The PDK used here is IHP SG13G2 with a modified .lib file: the timing, capacitance and power values were changed, while the .lef, .gds and wire RC files are unchanged. All results below are for the modified .lib, and differ from what the original PDK gives.

<file path="src/rtl/slave_fifo.sv">
// slave_fifo: per-channel input buffer of the multi-channel data formatter.
// Buffers upstream words in a DEPTH-entry FIFO, reports free space, requests the
// arbiter once a full package is stored and, on grant, streams exactly one
// package of the programmed length.
//
// Ports:
//   clk_i, rstn_i          clock (rising edge), asynchronous active-low reset
//   chnl_data_i/valid_i    upstream write word and request
//   chnl_ready_o           FIFO accepts a word this cycle
//   slv_en_i               channel enable
//   slv_pkglen_i           package length code (0:4, 1:8, 2:16, 3..7:32 words)
//   slv_margin_o           free entries (DEPTH - count)
//   slv_req_o              a full package is available
//   a2s_ack_i              arbiter grant pulse
//   slv_data_o/slv_val_o   registered package word and its valid
module slave_fifo #(
  parameter int unsigned DW    = 32,
  parameter int unsigned DEPTH = 64,
  parameter int unsigned AW    = 6
) (
  input  logic          clk_i,
  input  logic          rstn_i,
  input  logic [DW-1:0] chnl_data_i,
  input  logic          chnl_valid_i,
  output logic          chnl_ready_o,
  input  logic          slv_en_i,
  input  logic [2:0]    slv_pkglen_i,
  output logic [AW:0]   slv_margin_o,
  output logic          slv_req_o,
  input  logic          a2s_ack_i,
  output logic [DW-1:0] slv_data_o,
  output logic          slv_val_o
);

  typedef logic [AW-1:0] ptr_t;
  typedef logic [AW:0]   cnt_t;
  typedef enum logic {StIdle, StSend} state_e;

  localparam cnt_t FullCnt = cnt_t'(DEPTH);
  localparam cnt_t CntOne  = cnt_t'(1);
  localparam ptr_t PtrOne  = ptr_t'(1);

  logic [DW-1:0] mem_q [DEPTH];

  state_e        state_q, state_d;
  ptr_t          wr_ptr_q, wr_ptr_d;
  ptr_t          rd_ptr_q, rd_ptr_d;
  cnt_t          count_q, count_d;
  cnt_t          len_q, len_d;
  cnt_t          rem_q, rem_d;
  logic [DW-1:0] data_q, data_d;
  logic          val_q, val_d;

  cnt_t len_dec;
  logic wr_en;
  logic pop;
  logic req;

  // Package length decode; codes above 3 saturate at 32 words.
  always_comb begin
    len_dec = cnt_t'(32);
    case (slv_pkglen_i)
      3'd0:    len_dec = cnt_t'(4);
      3'd1:    len_dec = cnt_t'(8);
      3'd2:    len_dec = cnt_t'(16);
      default: len_dec = cnt_t'(32);
    endcase
  end

  // Ready reflects the count before the edge, so a pop on a full FIFO does not
  // make room for a write in the same cycle.
  assign chnl_ready_o = slv_en_i & (count_q != FullCnt);
  assign wr_en        = chnl_valid_i & chnl_ready_o;

  always_comb begin
    state_d = state_q;
    len_d   = len_q;
    rem_d   = rem_q;
    pop     = 1'b0;
    req     = 1'b0;
    unique case (state_q)
      StIdle: begin
        req = slv_en_i & (count_q >= len_dec);
        if (req && a2s_ack_i) begin
          // Length is frozen for the whole package from here on.
          pop     = 1'b1;
          len_d   = len_dec;
          rem_d   = len_dec - CntOne;
          state_d = StSend;
        end
      end
      StSend: begin
        // Runs to completion regardless of enable or length changes.
        pop   = 1'b1;
        rem_d = rem_q - CntOne;
        if (rem_q == CntOne) begin
          state_d = StIdle;
        end
      end
      default: state_d = StIdle;
    endcase
  end

  always_comb begin
    wr_ptr_d = wr_en ? wr_ptr_q + PtrOne : wr_ptr_q;
    rd_ptr_d = pop ? rd_ptr_q + PtrOne : rd_ptr_q;
    count_d  = count_q;
    case ({wr_en, pop})
      2'b10:   count_d = count_q + CntOne;
      2'b01:   count_d = count_q - CntOne;
      default: count_d = count_q;
    endcase
    data_d = pop ? mem_q[rd_ptr_q] : data_q;
    val_d  = pop;
  end

  // Storage is not reset; clearing the pointers and count discards it.
  always_ff @(posedge clk_i) begin
    if (wr_en) begin
      mem_q[wr_ptr_q] <= chnl_data_i;
    end
  end

  always_ff @(posedge clk_i or negedge rstn_i) begin
    if (!rstn_i) begin
      state_q  <= StIdle;
      wr_ptr_q <= '0;
      rd_ptr_q <= '0;
      count_q  <= '0;
      len_q    <= '0;
      rem_q    <= '0;
      data_q   <= '0;
      val_q    <= 1'b0;
    end else begin
      state_q  <= state_d;
      wr_ptr_q <= wr_ptr_d;
      rd_ptr_q <= rd_ptr_d;
      count_q  <= count_d;
      len_q    <= len_d;
      rem_q    <= rem_d;
      data_q   <= data_d;
      val_q    <= val_d;
    end
  end

  assign slv_margin_o = FullCnt - count_q;
  assign slv_req_o    = req;
  assign slv_data_o   = data_q;
  assign slv_val_o    = val_q;

endmodule

</file>
<file path="config.mk">
export PLATFORM = ihp-sg13g2
export DESIGN_NAME = slave_fifo
export DESIGN_NICKNAME = d
export VERILOG_FILES = /design/src/rtl/slave_fifo.sv
export SDC_FILE = /design/constraint.sdc
export NUM_CORES = 2
export LEC_CHECK = 0
export ABC_AREA = 0
export BUFFER_PORTS_ARGS = -buffer_cell sg13g2_buf_2
export CORE_MARGIN = 20
export CORE_UTILIZATION = 62
export CTS_CLUSTER_DIAMETER = 50
export DETAILED_ROUTE_END_ITERATION = 7
export LIB_FILES = /design/modified/sg13g2_stdcell_typ_1p20V_25C.lib
export PLACE_DENSITY = 0.87
export SYNTH_ARGS = -nofsm -noshare
export SYNTH_HDL_FRONTEND = slang
export SYNTH_SLANG_ARGS = --single-unit
</file>
<file path="constraint.sdc">
create_clock -name clk_i -period 2.4 [get_ports clk_i]
set_input_delay 0.12 -clock clk_i [delete_from_list [all_inputs] [get_ports clk_i]]
set_output_delay 0.12 -clock clk_i [all_outputs]
set_load 0.02 [all_outputs]
</file>
<file path="ihp-sg13g2_excerpts/config.mk">
# From ihp-sg13g2/config.mk (excerpt)
# The design's config.mk overrides what is set with ?=.
export DONT_USE_CELLS += \
sg13g2_lgcp_1 \
sg13g2_sighold \
sg13g2_slgcp_1 \
sg13g2_dfrbp_2
export IO_PLACER_V ?= Metal2
export IO_PLACER_H ?= Metal3
export MIN_ROUTING_LAYER    ?= Metal2
export MAX_ROUTING_LAYER    ?= Metal5
</file>
<file path="ihp-sg13g2_excerpts/tech.lef">
# From ihp-sg13g2/lef/sg13g2_tech.lef (excerpt)
LAYER Metal2
  TYPE ROUTING ;
  DIRECTION VERTICAL ;
  PITCH 0.48 ;
  WIDTH 0.20 ;
END Metal2
LAYER Metal3
  TYPE ROUTING ;
  DIRECTION HORIZONTAL ;
  PITCH 0.42 ;
  WIDTH 0.20 ;
END Metal3
LAYER Metal4
  TYPE ROUTING ;
  DIRECTION VERTICAL ;
  PITCH 0.48 ;
  WIDTH 0.20 ;
END Metal4
LAYER Metal5
  TYPE ROUTING ;
  DIRECTION HORIZONTAL ;
  PITCH 0.42 ;
  WIDTH 0.20 ;
END Metal5
# From ihp-sg13g2/lef/sg13g2_stdcell.lef (excerpt)
SITE CoreSite
  CLASS CORE ;
  SIZE 0.48 BY 3.78 ;
END CoreSite
</file>
<file path="ihp-sg13g2_excerpts/setRC.tcl">
# From ihp-sg13g2/setRC.tcl (excerpt)
# Resistance in kohm and capacitance in pF, per um of wire. Final timing uses extracted values instead.
set_layer_rc -layer Metal2 -resistance 2.53519E-03 -capacitance 1.69121E-04
set_layer_rc -layer Metal3 -resistance 1.54329E-03 -capacitance 1.82832E-04
set_layer_rc -layer Metal4 -resistance 6.31424E-04 -capacitance 1.66454E-04
set_layer_rc -layer Metal5 -resistance 6.84051E-04 -capacitance 8.57431E-05
set_wire_rc -signal -resistance 2.07259E-03 -capacitance 1.73072E-04
set_wire_rc -clock -resistance 2.48603E-03 -capacitance 1.44812E-04
</file>
<file path="ihp-sg13g2_excerpts/modified/cells.lib">
/* modified .lib (not the original values) */
/* An excerpt, not the whole library; the values are the modified ones that the flow read. Cells:
   for some kinds of gate, the type with the most instances after synthesis. It also covers part of
   the worst setup path after layout. Delay tables are given for some arcs of that path, cut to the
   rows and columns near its slews and loads. Where several tables fit an arc's edges, the slowest
   sets its delay; tables that set no delay on this path are left out. Further tables are examples,
   with their first few index points only. Other cells, attributes and tables are omitted. */
/* /design/modified/sg13g2_stdcell_typ_1p20V_25C.lib (modified) */
library (sg13g2_stdcell_typ_1p20V_25C) {
  delay_model : table_lookup;
  capacitive_load_unit (1,pf);
  leakage_power_unit : "1pW";
  time_unit : "1ns";
  voltage_unit : "1V";
  nom_voltage : 1.2;
  power_lut_template (POWER_7x7ds1) {
    variable_1 : input_transition_time;
    variable_2 : total_output_net_capacitance;
  }
  lu_table_template (TIMING_DELAY_7x7ds1) {
    variable_1 : input_net_transition;
    variable_2 : total_output_net_capacitance;
  }
  power_lut_template (passive_POWER_7x1ds1) {
    variable_1 : input_transition_time;
  }
  cell (sg13g2_a22oi_1) {
    area : 10.8486;
    cell_leakage_power : 69.4325;
    pin (Y) {
      direction : "output";
      function : "!((A1*A2)+(B1*B2))";
      timing () {
        related_pin : "A1";
        timing_sense : negative_unate;
        timing_type : combinational;
        cell_rise (TIMING_DELAY_7x7ds1) {
          index_1 ("0.0186, 0.0966, 0.174");
          index_2 ("0.001, 0.0234, 0.039");
          values ( \
            "0.0627273, 0.215238, 0.31986", \
            "0.0951525, 0.253873, 0.358927", \
            "0.114435, 0.286032, 0.392025" \
          );
        }
      }
      internal_power () {
        related_pin : "B2";
        rise_power (POWER_7x7ds1) {
          index_1 ("0.0186, 0.0966");
          index_2 ("0.001, 0.0234, 0.039");
          values ( \
            "0.00360572, 0.0039462, 0.00392977", \
            "0.00323674, 0.00363113, 0.00371532" \
          );
        }
      }
    }
    pin (A1) {
      direction : "input";
      capacitance : 0.00273118;
    }
    pin (A2) {
      direction : "input";
      capacitance : 0.00272421;
    }
    pin (B1) {
      direction : "input";
      capacitance : 0.00267333;
    }
    pin (B2) {
      direction : "input";
      capacitance : 0.00265354;
    }
  }
  cell (sg13g2_and2_1) {
    area : 9.072;
    cell_leakage_power : 116.969;
    pin (X) {
      direction : "output";
      function : "(A*B)";
      timing () {
        related_pin : "A";
        timing_sense : positive_unate;
        timing_type : combinational;
        cell_rise (TIMING_DELAY_7x7ds1) {
          index_1 ("0.0186, 0.0966, 0.174");
          index_2 ("0.001, 0.0234");
          values ( \
            "0.0981203, 0.199921", \
            "0.145761, 0.249003", \
            "0.177024, 0.281489" \
          );
        }
      }
    }
    pin (A) {
      direction : "input";
      capacitance : 0.00261884;
    }
    pin (B) {
      direction : "input";
      capacitance : 0.0026122;
    }
  }
  cell (sg13g2_buf_1) {
    area : 7.2576;
    cell_leakage_power : 67.2934;
    pin (X) {
      direction : "output";
      function : "A";
    }
    pin (A) {
      direction : "input";
      capacitance : 0.00294241;
    }
  }
  cell (sg13g2_buf_2) {
    area : 9.072;
    pin (X) {
      direction : "output";
      function : "A";
      timing () {
        related_pin : "A";
        timing_sense : positive_unate;
        timing_type : combinational;
        cell_fall (TIMING_DELAY_7x7ds1) {
          index_1 ("0.174, 0.3294, 0.6408");
          index_2 ("0.0468, 0.078, 0.1296");
          values ( \
            "0.23982, 0.285455, 0.359545", \
            "0.289369, 0.334929, 0.408935", \
            "0.359335, 0.406154, 0.479302" \
          );
        }
      }
    }
    pin (A) {
      direction : "input";
      capacitance : 0.00340504;
    }
  }
  cell (sg13g2_dfrbpq_1) {
    area : 48.9888;
    cell_leakage_power : 331.835;
    pin (Q) {
      direction : "output";
      function : "IQ";
      timing () {
        related_pin : "CLK";
        timing_sense : non_unate;
        timing_type : rising_edge;
        cell_rise (TIMING_DELAY_7x7ds1) {
          index_1 ("0.0186, 0.0966");
          index_2 ("0.039, 0.0648");
          values ( \
            "0.230439, 0.292966", \
            "0.263727, 0.325942" \
          );
        }
      }
    }
    pin (CLK) {
      direction : "input";
      capacitance : 0.00268659;
      internal_power () {
        rise_power (passive_POWER_7x1ds1) {
          index_1 ("0.0186, 0.0966");
          values ( \
            "0.0112677, 0.0108737" \
          );
        }
      }
    }
    pin (D) {
      direction : "input";
      capacitance : 0.00137703;
    }
    pin (RESET_B) {
      direction : "input";
      capacitance : 0.00493406;
    }
    ff (IQ,IQN) {
      clear : "RESET_B'";
      clocked_on : "CLK";
      next_state : "D";
    }
  }
  cell (sg13g2_inv_1) {
    area : 5.4432;
    cell_leakage_power : 35.9118;
    pin (Y) {
      direction : "output";
      function : "!(A)";
      timing () {
        related_pin : "A";
        timing_sense : negative_unate;
        timing_type : combinational;
        cell_rise (TIMING_DELAY_7x7ds1) {
          index_1 ("0.0186, 0.0966");
          index_2 ("0.001, 0.0234, 0.039");
          values ( \
            "0.01748, 0.0721624, 0.108916", \
            "0.0338584, 0.108272, 0.146491" \
          );
        }
      }
    }
    pin (A) {
      direction : "input";
      capacitance : 0.00361299;
    }
  }
  cell (sg13g2_mux2_1) {
    area : 18.144;
    cell_leakage_power : 115.779;
    pin (X) {
      direction : "output";
      function : "(!S*A0)+(S*A1)";
      timing () {
        related_pin : "S";
        timing_sense : negative_unate;
        timing_type : combinational;
        when : "(A0 * !A1)";
        cell_rise (TIMING_DELAY_7x7ds1) {
          index_1 ("0.0966, 0.174, 0.3294");
          index_2 ("0.001, 0.0234, 0.039");
          values ( \
            "0.117602, 0.172385, 0.206906", \
            "0.133963, 0.188725, 0.223184", \
            "0.157185, 0.211998, 0.246505" \
          );
        }
      }
      internal_power () {
        related_pin : "S";
        rise_power (POWER_7x7ds1) {
          index_1 ("0.0186, 0.0966");
          index_2 ("0.001, 0.0234, 0.039");
          values ( \
            "0.00980291, 0.010214, 0.0102437", \
            "0.00970426, 0.0100945, 0.0101575" \
          );
        }
      }
    }
    pin (A0) {
      direction : "input";
      capacitance : 0.00297519;
    }
    pin (A1) {
      direction : "input";
      capacitance : 0.00308653;
    }
    pin (S) {
      direction : "input";
      capacitance : 0.00540383;
    }
  }
  cell (sg13g2_nand2_1) {
    area : 7.2576;
    cell_leakage_power : 32.4982;
    pin (Y) {
      direction : "output";
      function : "!(A*B)";
    }
    pin (A) {
      direction : "input";
      capacitance : 0.00317452;
    }
    pin (B) {
      direction : "input";
      capacitance : 0.00327593;
    }
  }
  cell (sg13g2_nand2_2) {
    area : 10.8864;
    pin (Y) {
      direction : "output";
      function : "!(A*B)";
      timing () {
        related_pin : "B";
        timing_sense : negative_unate;
        timing_type : combinational;
        cell_fall (TIMING_DELAY_7x7ds1) {
          index_1 ("0.3294, 0.6408");
          index_2 ("0.0468, 0.078");
          values ( \
            "0.357436, 0.468384", \
            "0.471617, 0.607834" \
          );
        }
      }
    }
    pin (A) {
      direction : "input";
      capacitance : 0.00615078;
    }
    pin (B) {
      direction : "input";
      capacitance : 0.00628444;
    }
  }
  cell (sg13g2_nor2_1) {
    area : 7.2576;
    cell_leakage_power : 55.5587;
    pin (Y) {
      direction : "output";
      function : "!(A+B)";
    }
    pin (A) {
      direction : "input";
      capacitance : 0.00304068;
    }
    pin (B) {
      direction : "input";
      capacitance : 0.00291906;
    }
  }
  cell (sg13g2_nor3_2) {
    area : 16.3296;
    pin (Y) {
      direction : "output";
      function : "!(A+B+C)";
      timing () {
        related_pin : "B";
        timing_sense : negative_unate;
        timing_type : combinational;
        cell_rise (TIMING_DELAY_7x7ds1) {
          index_1 ("0.0186, 0.0966");
          index_2 ("0.0468, 0.078");
          values ( \
            "0.299028, 0.451376", \
            "0.331322, 0.484271" \
          );
        }
      }
    }
    pin (A) {
      direction : "input";
      capacitance : 0.00575969;
    }
    pin (B) {
      direction : "input";
      capacitance : 0.0057518;
    }
    pin (C) {
      direction : "input";
      capacitance : 0.00557185;
    }
  }
  cell (sg13g2_o21ai_1) {
    area : 9.072;
    cell_leakage_power : 70.9184;
    pin (Y) {
      direction : "output";
      function : "!((A1+A2)*B1)";
      timing () {
        related_pin : "A1";
        timing_sense : negative_unate;
        timing_type : combinational;
        cell_rise (TIMING_DELAY_7x7ds1) {
          index_1 ("0.0186, 0.0966");
          index_2 ("0.001, 0.0234, 0.039");
          values ( \
            "0.0688467, 0.230336, 0.340914", \
            "0.0982087, 0.263713, 0.374582" \
          );
        }
      }
    }
    pin (A1) {
      direction : "input";
      capacitance : 0.00414701;
    }
    pin (A2) {
      direction : "input";
      capacitance : 0.00410894;
    }
    pin (B1) {
      direction : "input";
      capacitance : 0.00394784;
    }
  }
  cell (sg13g2_or2_1) {
    area : 9.072;
    cell_leakage_power : 76.9797;
    pin (X) {
      direction : "output";
      function : "(A+B)";
      timing () {
        related_pin : "A";
        timing_sense : positive_unate;
        timing_type : combinational;
        cell_rise (TIMING_DELAY_7x7ds1) {
          index_1 ("0.0186, 0.0966, 0.174");
          index_2 ("0.001, 0.0234");
          values ( \
            "0.0462207, 0.10032", \
            "0.0766949, 0.131223", \
            "0.0963475, 0.151588" \
          );
        }
      }
    }
    pin (A) {
      direction : "input";
      capacitance : 0.00281437;
    }
    pin (B) {
      direction : "input";
      capacitance : 0.00261872;
    }
  }
  cell (sg13g2_tiehi) {
    area : 7.2576;
    cell_leakage_power : 44.1302;
    pin (L_HI) {
      direction : "output";
      function : "1";
    }
  }
  cell (sg13g2_xnor2_1) {
    area : 14.5152;
    cell_leakage_power : 124.651;
    pin (Y) {
      direction : "output";
      function : "!(A^B)";
      timing () {
        related_pin : "A";
        timing_sense : non_unate;
        timing_type : combinational;
        cell_rise (TIMING_DELAY_7x7ds1) {
          index_1 ("0.0186, 0.0966, 0.174");
          index_2 ("0.001, 0.0234, 0.039");
          values ( \
            "0.0527642, 0.180823, 0.268057", \
            "0.0794797, 0.212026, 0.299613", \
            "0.0960758, 0.238976, 0.32732" \
          );
        }
      }
    }
    pin (A) {
      direction : "input";
      capacitance : 0.0053407;
    }
    pin (B) {
      direction : "input";
      capacitance : 0.00483389;
    }
  }
}
</file>
Results with the modified .lib:
# Word level (Yosys, flattened, before mapping)
# Memories as Yosys holds them, arrays and structs flattened. A register that Yosys moved wholly into a read port is not among the register bits.
# Index checks and enable logic that the tools add are counted.
# Widths: inputs -> output; s select.
[word_totals]
regBits = 28
latchBits = 0
ram_bits = 2048
romBits = 0
inputBits = 40
output_inout_bits = 42
word_cells = 41
mem_count = 1
[memory_table]
columns = ["memory", "depth", "word_bits", "read_ports", "rd_ports_with_merged_regs", "write_ports", "line_no", "text"]
rows = [
  ["mem_q", 64, 32, 1, 1, 1, "43", "logic [DW-1:0] mem_q [DEPTH];"],
]
[classes]
addsub = 7
multipliers = 0
div_mod_pow = 0
magnitude_cmp = 1
n_eq_ne = 7
shifts = 0
muxes = 11
bitwise = 4
n_reduce_logical = 4
[ops]
columns = ["op", "count"]
rows = [
  ["$pmux 7 s2", 2],
  ["$sub 7x1->7 const B", 3],
  ["$pmux 6 s3", 1],
  ["$add 6x1->6 const B", 2],
  ["$add 7x1->7 const B", 1],
  ["$eq 7x1->1 const B", 1],
  ["$ge 7x7->1", 1],
  ["$mux 7", 1],
  ["$ne 7x7->1 const B", 1],
  ["$sub 7x7->7 const A", 1],
  ["$mux 1", 5],
  ["$pmux 1 s2", 2],
  ["$and 1x1->1", 3],
  ["$eq 3x1->1 const B", 1],
  ["$eq 3x2->1 const B", 1],
  ["$logic_not 3->1", 1],
  ["$eq 2x1->1 const B", 1],
  ["$eq 2x2->1 const B", 1],
  ["$ne 2x2->1 const B", 1],
  ["$reduce_bool 2->1", 1],
  ["$logic_and 1x1->1", 1],
  ["$logic_not 1->1", 1],
  ["$not 1->1", 1],
]

# Longest topological paths before layout
[logic_depth]
ltp_word = 9
depth_mapped = 12
mapped_depth_nobuf = 7

# Least setup slack after synthesis
# No wires, ideal clock.
[synth_path]
path_type = "register to register"
start = "reg count_q[0]"
end = "mem mem_q[15][10]"
setup_time_ps = 105
arrival_ps = 1768
t_required_ps = 2295
setup_slack_ps = 527
stages_incl_launch_ff = 12
path_buffers = 5
synth_period_minus_slack_ps = 1873
cell_sequence = "dfrbpq_1 -> buf_16 -> nor4_2 -> nand3_1 -> nor2b_2 -> buf_16 -> nand4_1 -> buf_8 -> nor3_2 -> buf_8 -> buf_16 -> mux2_1"
[synth_via]
elab_chain_cells = 5
[synth_lines]
columns = ["item", "line_no", "text"]
rows = [
  ["from (decl)", "48", "cnt_t count_q, count_d;"],
  ["from (signal assigned)", "138", "count_q <= count_d;"],
  ["$ne 7x7->1", "72", "assign chnl_ready_o = slv_en_i & (count_q != FullCnt);"],
  ["$and 1x1->1", "72", ""],
  ["$and 1x1->1", "73", "assign wr_en = chnl_valid_i & chnl_ready_o;"],
  ["$mux 1", "119", "if (wr_en) begin"],
  ["$mux 1 (not written as such)", "120", "mem_q[wr_ptr_q] <= chnl_data_i;"],
  ["to (decl)", "43", ""],
]
# Every way passes these cells.

# Worst setup path after layout
[layout_path]
start = "reg count_q[1]"
end = "mem mem_q[32][0]"
# Same word-level chain as after synthesis.

# Use of the excerpt's cells after synthesis
[synth_cell_usage]
columns = ["lib_cell", "count", "total_area_um2"]
rows = [
  ["mux2_1", 2194, 39807.9],
  ["dfrbpq_1", 2108, 103268.4],
  ["buf_1", 225, 1633.0],
  ["a22oi_1", 153, 1659.8],
  ["buf_2", 135, 1224.7],
  ["nand2_1", 108, 783.8],
  ["o21ai_1", 104, 943.5],
  ["nor2_1", 94, 682.2],
  ["and2_1", 49, 444.5],
  ["nand2_2", 33, 359.3],
  ["xnor2_1", 21, 304.8],
  ["inv_1", 19, 103.4],
  ["or2_1", 13, 117.9],
  ["nor3_2", 5, 81.6],
  ["tiehi", 1, 7.3],
  ["types not in the excerpt (26)", 1272, 32024.2],
  ["total", 6534, 183446.4],
]

# Worst setup path after layout, arc by arc
# With extracted wires. A load is pins plus wire; the timer also models wire resistance, so a delay can differ from the table's value at that load.
[layout_path_start]
path_type = "register to register"
launch_clk_at_ns = 0.6558
[layout_path_arcs]
columns = ["lib_cell", "pins", "edge_in_out", "input_wire_delay_ns", "in_slew_ns", "fanout", "load_pF", "cell_delay_ns"]
rows = [
  ["dfrbpq_1", "CLK -> Q", "rise -> rise", 0.0000, 0.0316, 7, 0.0404, 0.2389],
  ["nor4_2", "B -> Y", "rise -> fall", 0.0008, 0.1467, 2, 0.0154, 0.1091],
  ["nand3_1", "A -> Y", "fall -> rise", 0.0003, 0.0701, 1, 0.0052, 0.0783],
  ["buf_2", "A -> X", "rise -> rise", 0.0000, 0.0680, 3, 0.0217, 0.1440],
  ["nand2b_2", "B -> Y", "rise -> fall", 0.0003, 0.0711, 1, 0.0129, 0.1008],
  ["buf_8", "A -> X", "fall -> fall", 0.0001, 0.0803, 6, 0.0653, 0.1468],
  ["nor3_2", "B -> Y", "fall -> rise", 0.0047, 0.0531, 7, 0.0586, 0.3705],
  ["nand2_2", "B -> Y", "rise -> fall", 0.0009, 0.4338, 4, 0.0668, 0.4702],
  ["buf_2", "A -> X", "fall -> fall", 0.0029, 0.4319, 4, 0.0480, 0.3131],
  ["buf_4", "A -> X", "fall -> fall", 0.0028, 0.1158, 8, 0.0780, 0.2048],
  ["mux2_1", "S -> X", "fall -> rise", 0.0039, 0.0982, 1, 0.0038, 0.1248],
]
[layout_path_end]
arrival_ns = 2.9738
t_required_ns = 2.9553
setup_slack_ns = -0.0185

Results with the modified .lib:
==> results.ini <==
[finish]
register_area_um2=103300
fin_util=0.7436
synthToLayoutAreaGrowth_pct=19.04
fillerInstances=9784
fin_nets=9560
drive_gt1_frac=0.1200
multi_input_area_um2=66770
design_area_um2=218400
diodes=0

[synth]
synth-simple-area-share=0.02906
syn-cell-area_um2=183500
synth_seq_area_share=0.5629
synthTopCellsByArea=dfrbpq_1 56%, mux2_1 22%, mux4_1 9.4%
muxShareOfSynthArea=0.3109
yosys.area.top_type_share=0.5629
syn_inst=6534
synthXorXnorAreaFrac=0.002136
synth_top_area_cell=dfrbpq_1
yosysUniqueCellTypes=41
yosysWarnings=1
synth_comb_area_leader=multiplexers
synth-compound-area-share=0.02167
syn_avg_cell_area_um2=28.08
synth_seq_cells=2108
synthFlopType=dfrbpq_1

[clock_network]
cts_buffer_depth=4
root_buffer=buf_16
cts_tree=built
cts.htree.levels=6
clkSinkCount=2108
clk_pin_slew_ns=0.03
cts_buffers=385
clock_latency_ns=0.67

[critical_path]
slowest_delay_ns=0.47
r2r-end=mem_q[32][0]$_DFFE_PP_
cp-start-kind=register
worstPathRequired_ns=2.96
r2r_start=count_q[1]$_DFFE_PN0P_
r2r_slack_ns=-0.02
cp_max_fo=8
worst_path_most_repeated_cell=buf_2
crit_path_start=count_q[1]$_DFFE_PN0P_
crit_end=mem_q[32][0]$_DFFE_PP_
path_class=reg2reg
path_cells=nor4_2 -> nand3_1 -> buf_2 -> nand2b_2 -> buf_8 -> nor3_2 -> nand2_2 -> buf_2 -> buf_4 -> mux2_1
reg2reg_depth=10
crit_slowest_cell=nand2_2
crit_buf_inv=4
cp-end-kind=register
crit_family=simple AND/OR/NAND/NOR gates
cp.arrival_ns=2.97
crit_cells=10

[grt]
grt_pass1_vias=67030
antenna_found_initial=9
grt_max_degree=17
grt_util_all_layers=0.1601
grt_pass1_wl_mm=617.1
gr-total-overflow=0

[sta]
rsz0062_at_grt=true
tns_ns=-0.09434
min_period_ns=2.418
setup_ws_ns=-0.01848
maxSlewViolCount=0
setup_viol=8
fmax_mhz=413.5
hold_violations=0
drv_fanout=1
worstMarginPinSlew_ns=0.6661
fin_worst_skew_ns=0.01507
fin_crit_sh=1.008
maxSlewHeadroom=0.7344

[placed_design]
port_buffers=81
pre_cts_ws_ns=-0.3350
gp_congestion=0.5181
hpwlAfterDp_mm=308.6
placed_area_um2=197400

[status]
violations=fanout limit, setup timing
status=finished with violations

[job]
cap_viol_max_count=0

[die]
die-area_um2=341000
fp.dieW_um=584.0
num_rows=143
fp.coreArea_um2=293700
initial_core_util=0.6246
tapCellCount=0
num_io_pins=82
die_height_um=584.0

[drt]
avgRoutedWirePerCell_um=45.62
postRouteAntennaNets=0
num_vias=66701
drc=0
firstDrtPassIters=5
drtIter0Drc=5632
wl_mm=440.9
via_per_inst=6.901

[pwr]
clock_power_share=0.343
power.density_nw_per_um2=621.9
leakagePower_uw=4.648
power.internal_uw=107100
seq_power_share=0.434
swShare=0.2110
p_switching_uw=28660
power_frac_comb=0.223
peakVddDrop_mv=18.27

[min_path]
hold_class=in2reg

synthesized netlist by cell type, types with 94 or more instances:
| cell | n |
|---|---|
| mux2_1 | 2194 |
| dfrbpq_1 | 2108 |
| mux4_1 | 452 |
| buf_1 | 225 |
| buf_8 | 171 |
| a22oi_1 | 153 |
| buf_2 | 135 |
| nand2_1 | 108 |
| o21ai_1 | 104 |
| buf_16 | 102 |
| nand2b_1 | 95 |
| nor2_1 | 94 |
placed cells by master, fill, tap and decap left out, types with 93 or more instances in the layout:
master / instances
mux2_1: 2194
dfrbpq_1: 2103
tiehi: 2048
buf_1: 729
mux4_1: 452
buf_16: 402
buf_2: 309
buf_4: 195
a22oi_1: 153
buf_8: 140
nand2_1: 106
o21ai_1: 104
nor2_1: 93
nand2b_1: 93
flip-flops by register name (all words and copies together) (netlist names):
signal / flops
slv_data_o: 32
mem_q: 2048
count_q: 7
rd_ptr_q: 6
rem_q: 7
wr_ptr_q: 6
slv_val_o: 1
state_q: 1
cell type report:
| class | instances | area share |
|---|---|---|
| tie | 2048 | 0.06806 |
| timing repair buffer | 1310 | 0.06244 |
| clock buffer | 508 | 0.08941 |
| sequential | 2108 | 0.4729 |
| clock inverter | 24 | 0.0009471 |
| multi-input combinational | 3647 | 0.3057 |
| inverter | 20 | 0.0005068 |
per-layer routing:
metal / wire length, um / global-route usage / up-vias / part of all wire
Metal1: - / - / 30179 / -
Metal2: 216900 / 0.3887 / 32822 / 0.49
Metal3: 185900 / 0.2450 / 3541 / 0.42
Metal4: 35580 / 0.02045 / 159 / 0.081
Metal5: 2466 / 0.001469 / - / 0.0056
stage by stage:
stage                     hold slack, ns  cells  total power (uW)
after floorplan                   0.2044   8581             80130
after global placement            0.2568   9069             87480
after detailed placement          0.2577   9071             88140
after CTS                        0.03477   9658            134700
after global routing             0.03873   9665            138100
final                             0.2151   9665            135800
worst register-to-register path, stage delays in order (launching register included):
cell and delay, ns:
dfrbpq_1 0.24, nor4_2 0.11, nand3_1 0.08, buf_2 0.14, nand2b_2 0.10, buf_8 0.15
nor3_2 0.38, nand2_2 0.47, buf_2 0.32, buf_4 0.21, mux2_1 0.13
power groups by stage:
stage / Sequential (uW) / Clock (uW) / Combinational (uW)
final: 59000 / 46500 / 30300
after global routing: 59300 / 47600 / 31200
after CTS: 58900 / 46200 / 29500
after detailed placement: 59300 / 0 / 28900
after global placement: 59000 / 0 / 28500
after floorplan: 58100 / 0 / 22000
what timing repair did:
item / 4_1_cts / 5_1_grt
hold buffers: 43 / 0
setup buffers: 12 / 7
pin swaps: 6 / 6
endpoints found under the setup margin: 110 / 800
gates resized for setup: 20 / 50
hold endpoints to repair: 721 / 0
worst min-delay path by stage:
stage | from | to | slack [ns] | depth (start not counted)
floorplan | rstn_i | count_q[0]$_DFFE_PN0P_ | 0.20 | 0
global placement | mem_q[11][15]$_DFFE_PP_ | mem_q[11][15]$_DFFE_PP_ | 0.26 | 1
detailed placement | mem_q[27][9]$_DFFE_PP_ | mem_q[27][9]$_DFFE_PP_ | 0.26 | 1
CTS | chnl_data_i[21] | mem_q[20][21]$_DFFE_PP_ | 0.03 | 3
global route | chnl_data_i[21] | mem_q[20][21]$_DFFE_PP_ | 0.04 | 3
finish | chnl_data_i[24] | mem_q[0][24]$_DFFE_PP_ | 0.22 | 3
kinds of logic (layout without fill, tap and decap cells):
group                     after synthesis  count (layout)
muxes                                2646            2646
DFF                                  2108            2108
buffers and inverters                 778            1862
and+or+nand+nor                       591             591
AOI/OAI and AO/OA                     383             383
xor gates and xnor gates               27              27
other                                   1            2048
(Power assumes the default switching activity.)
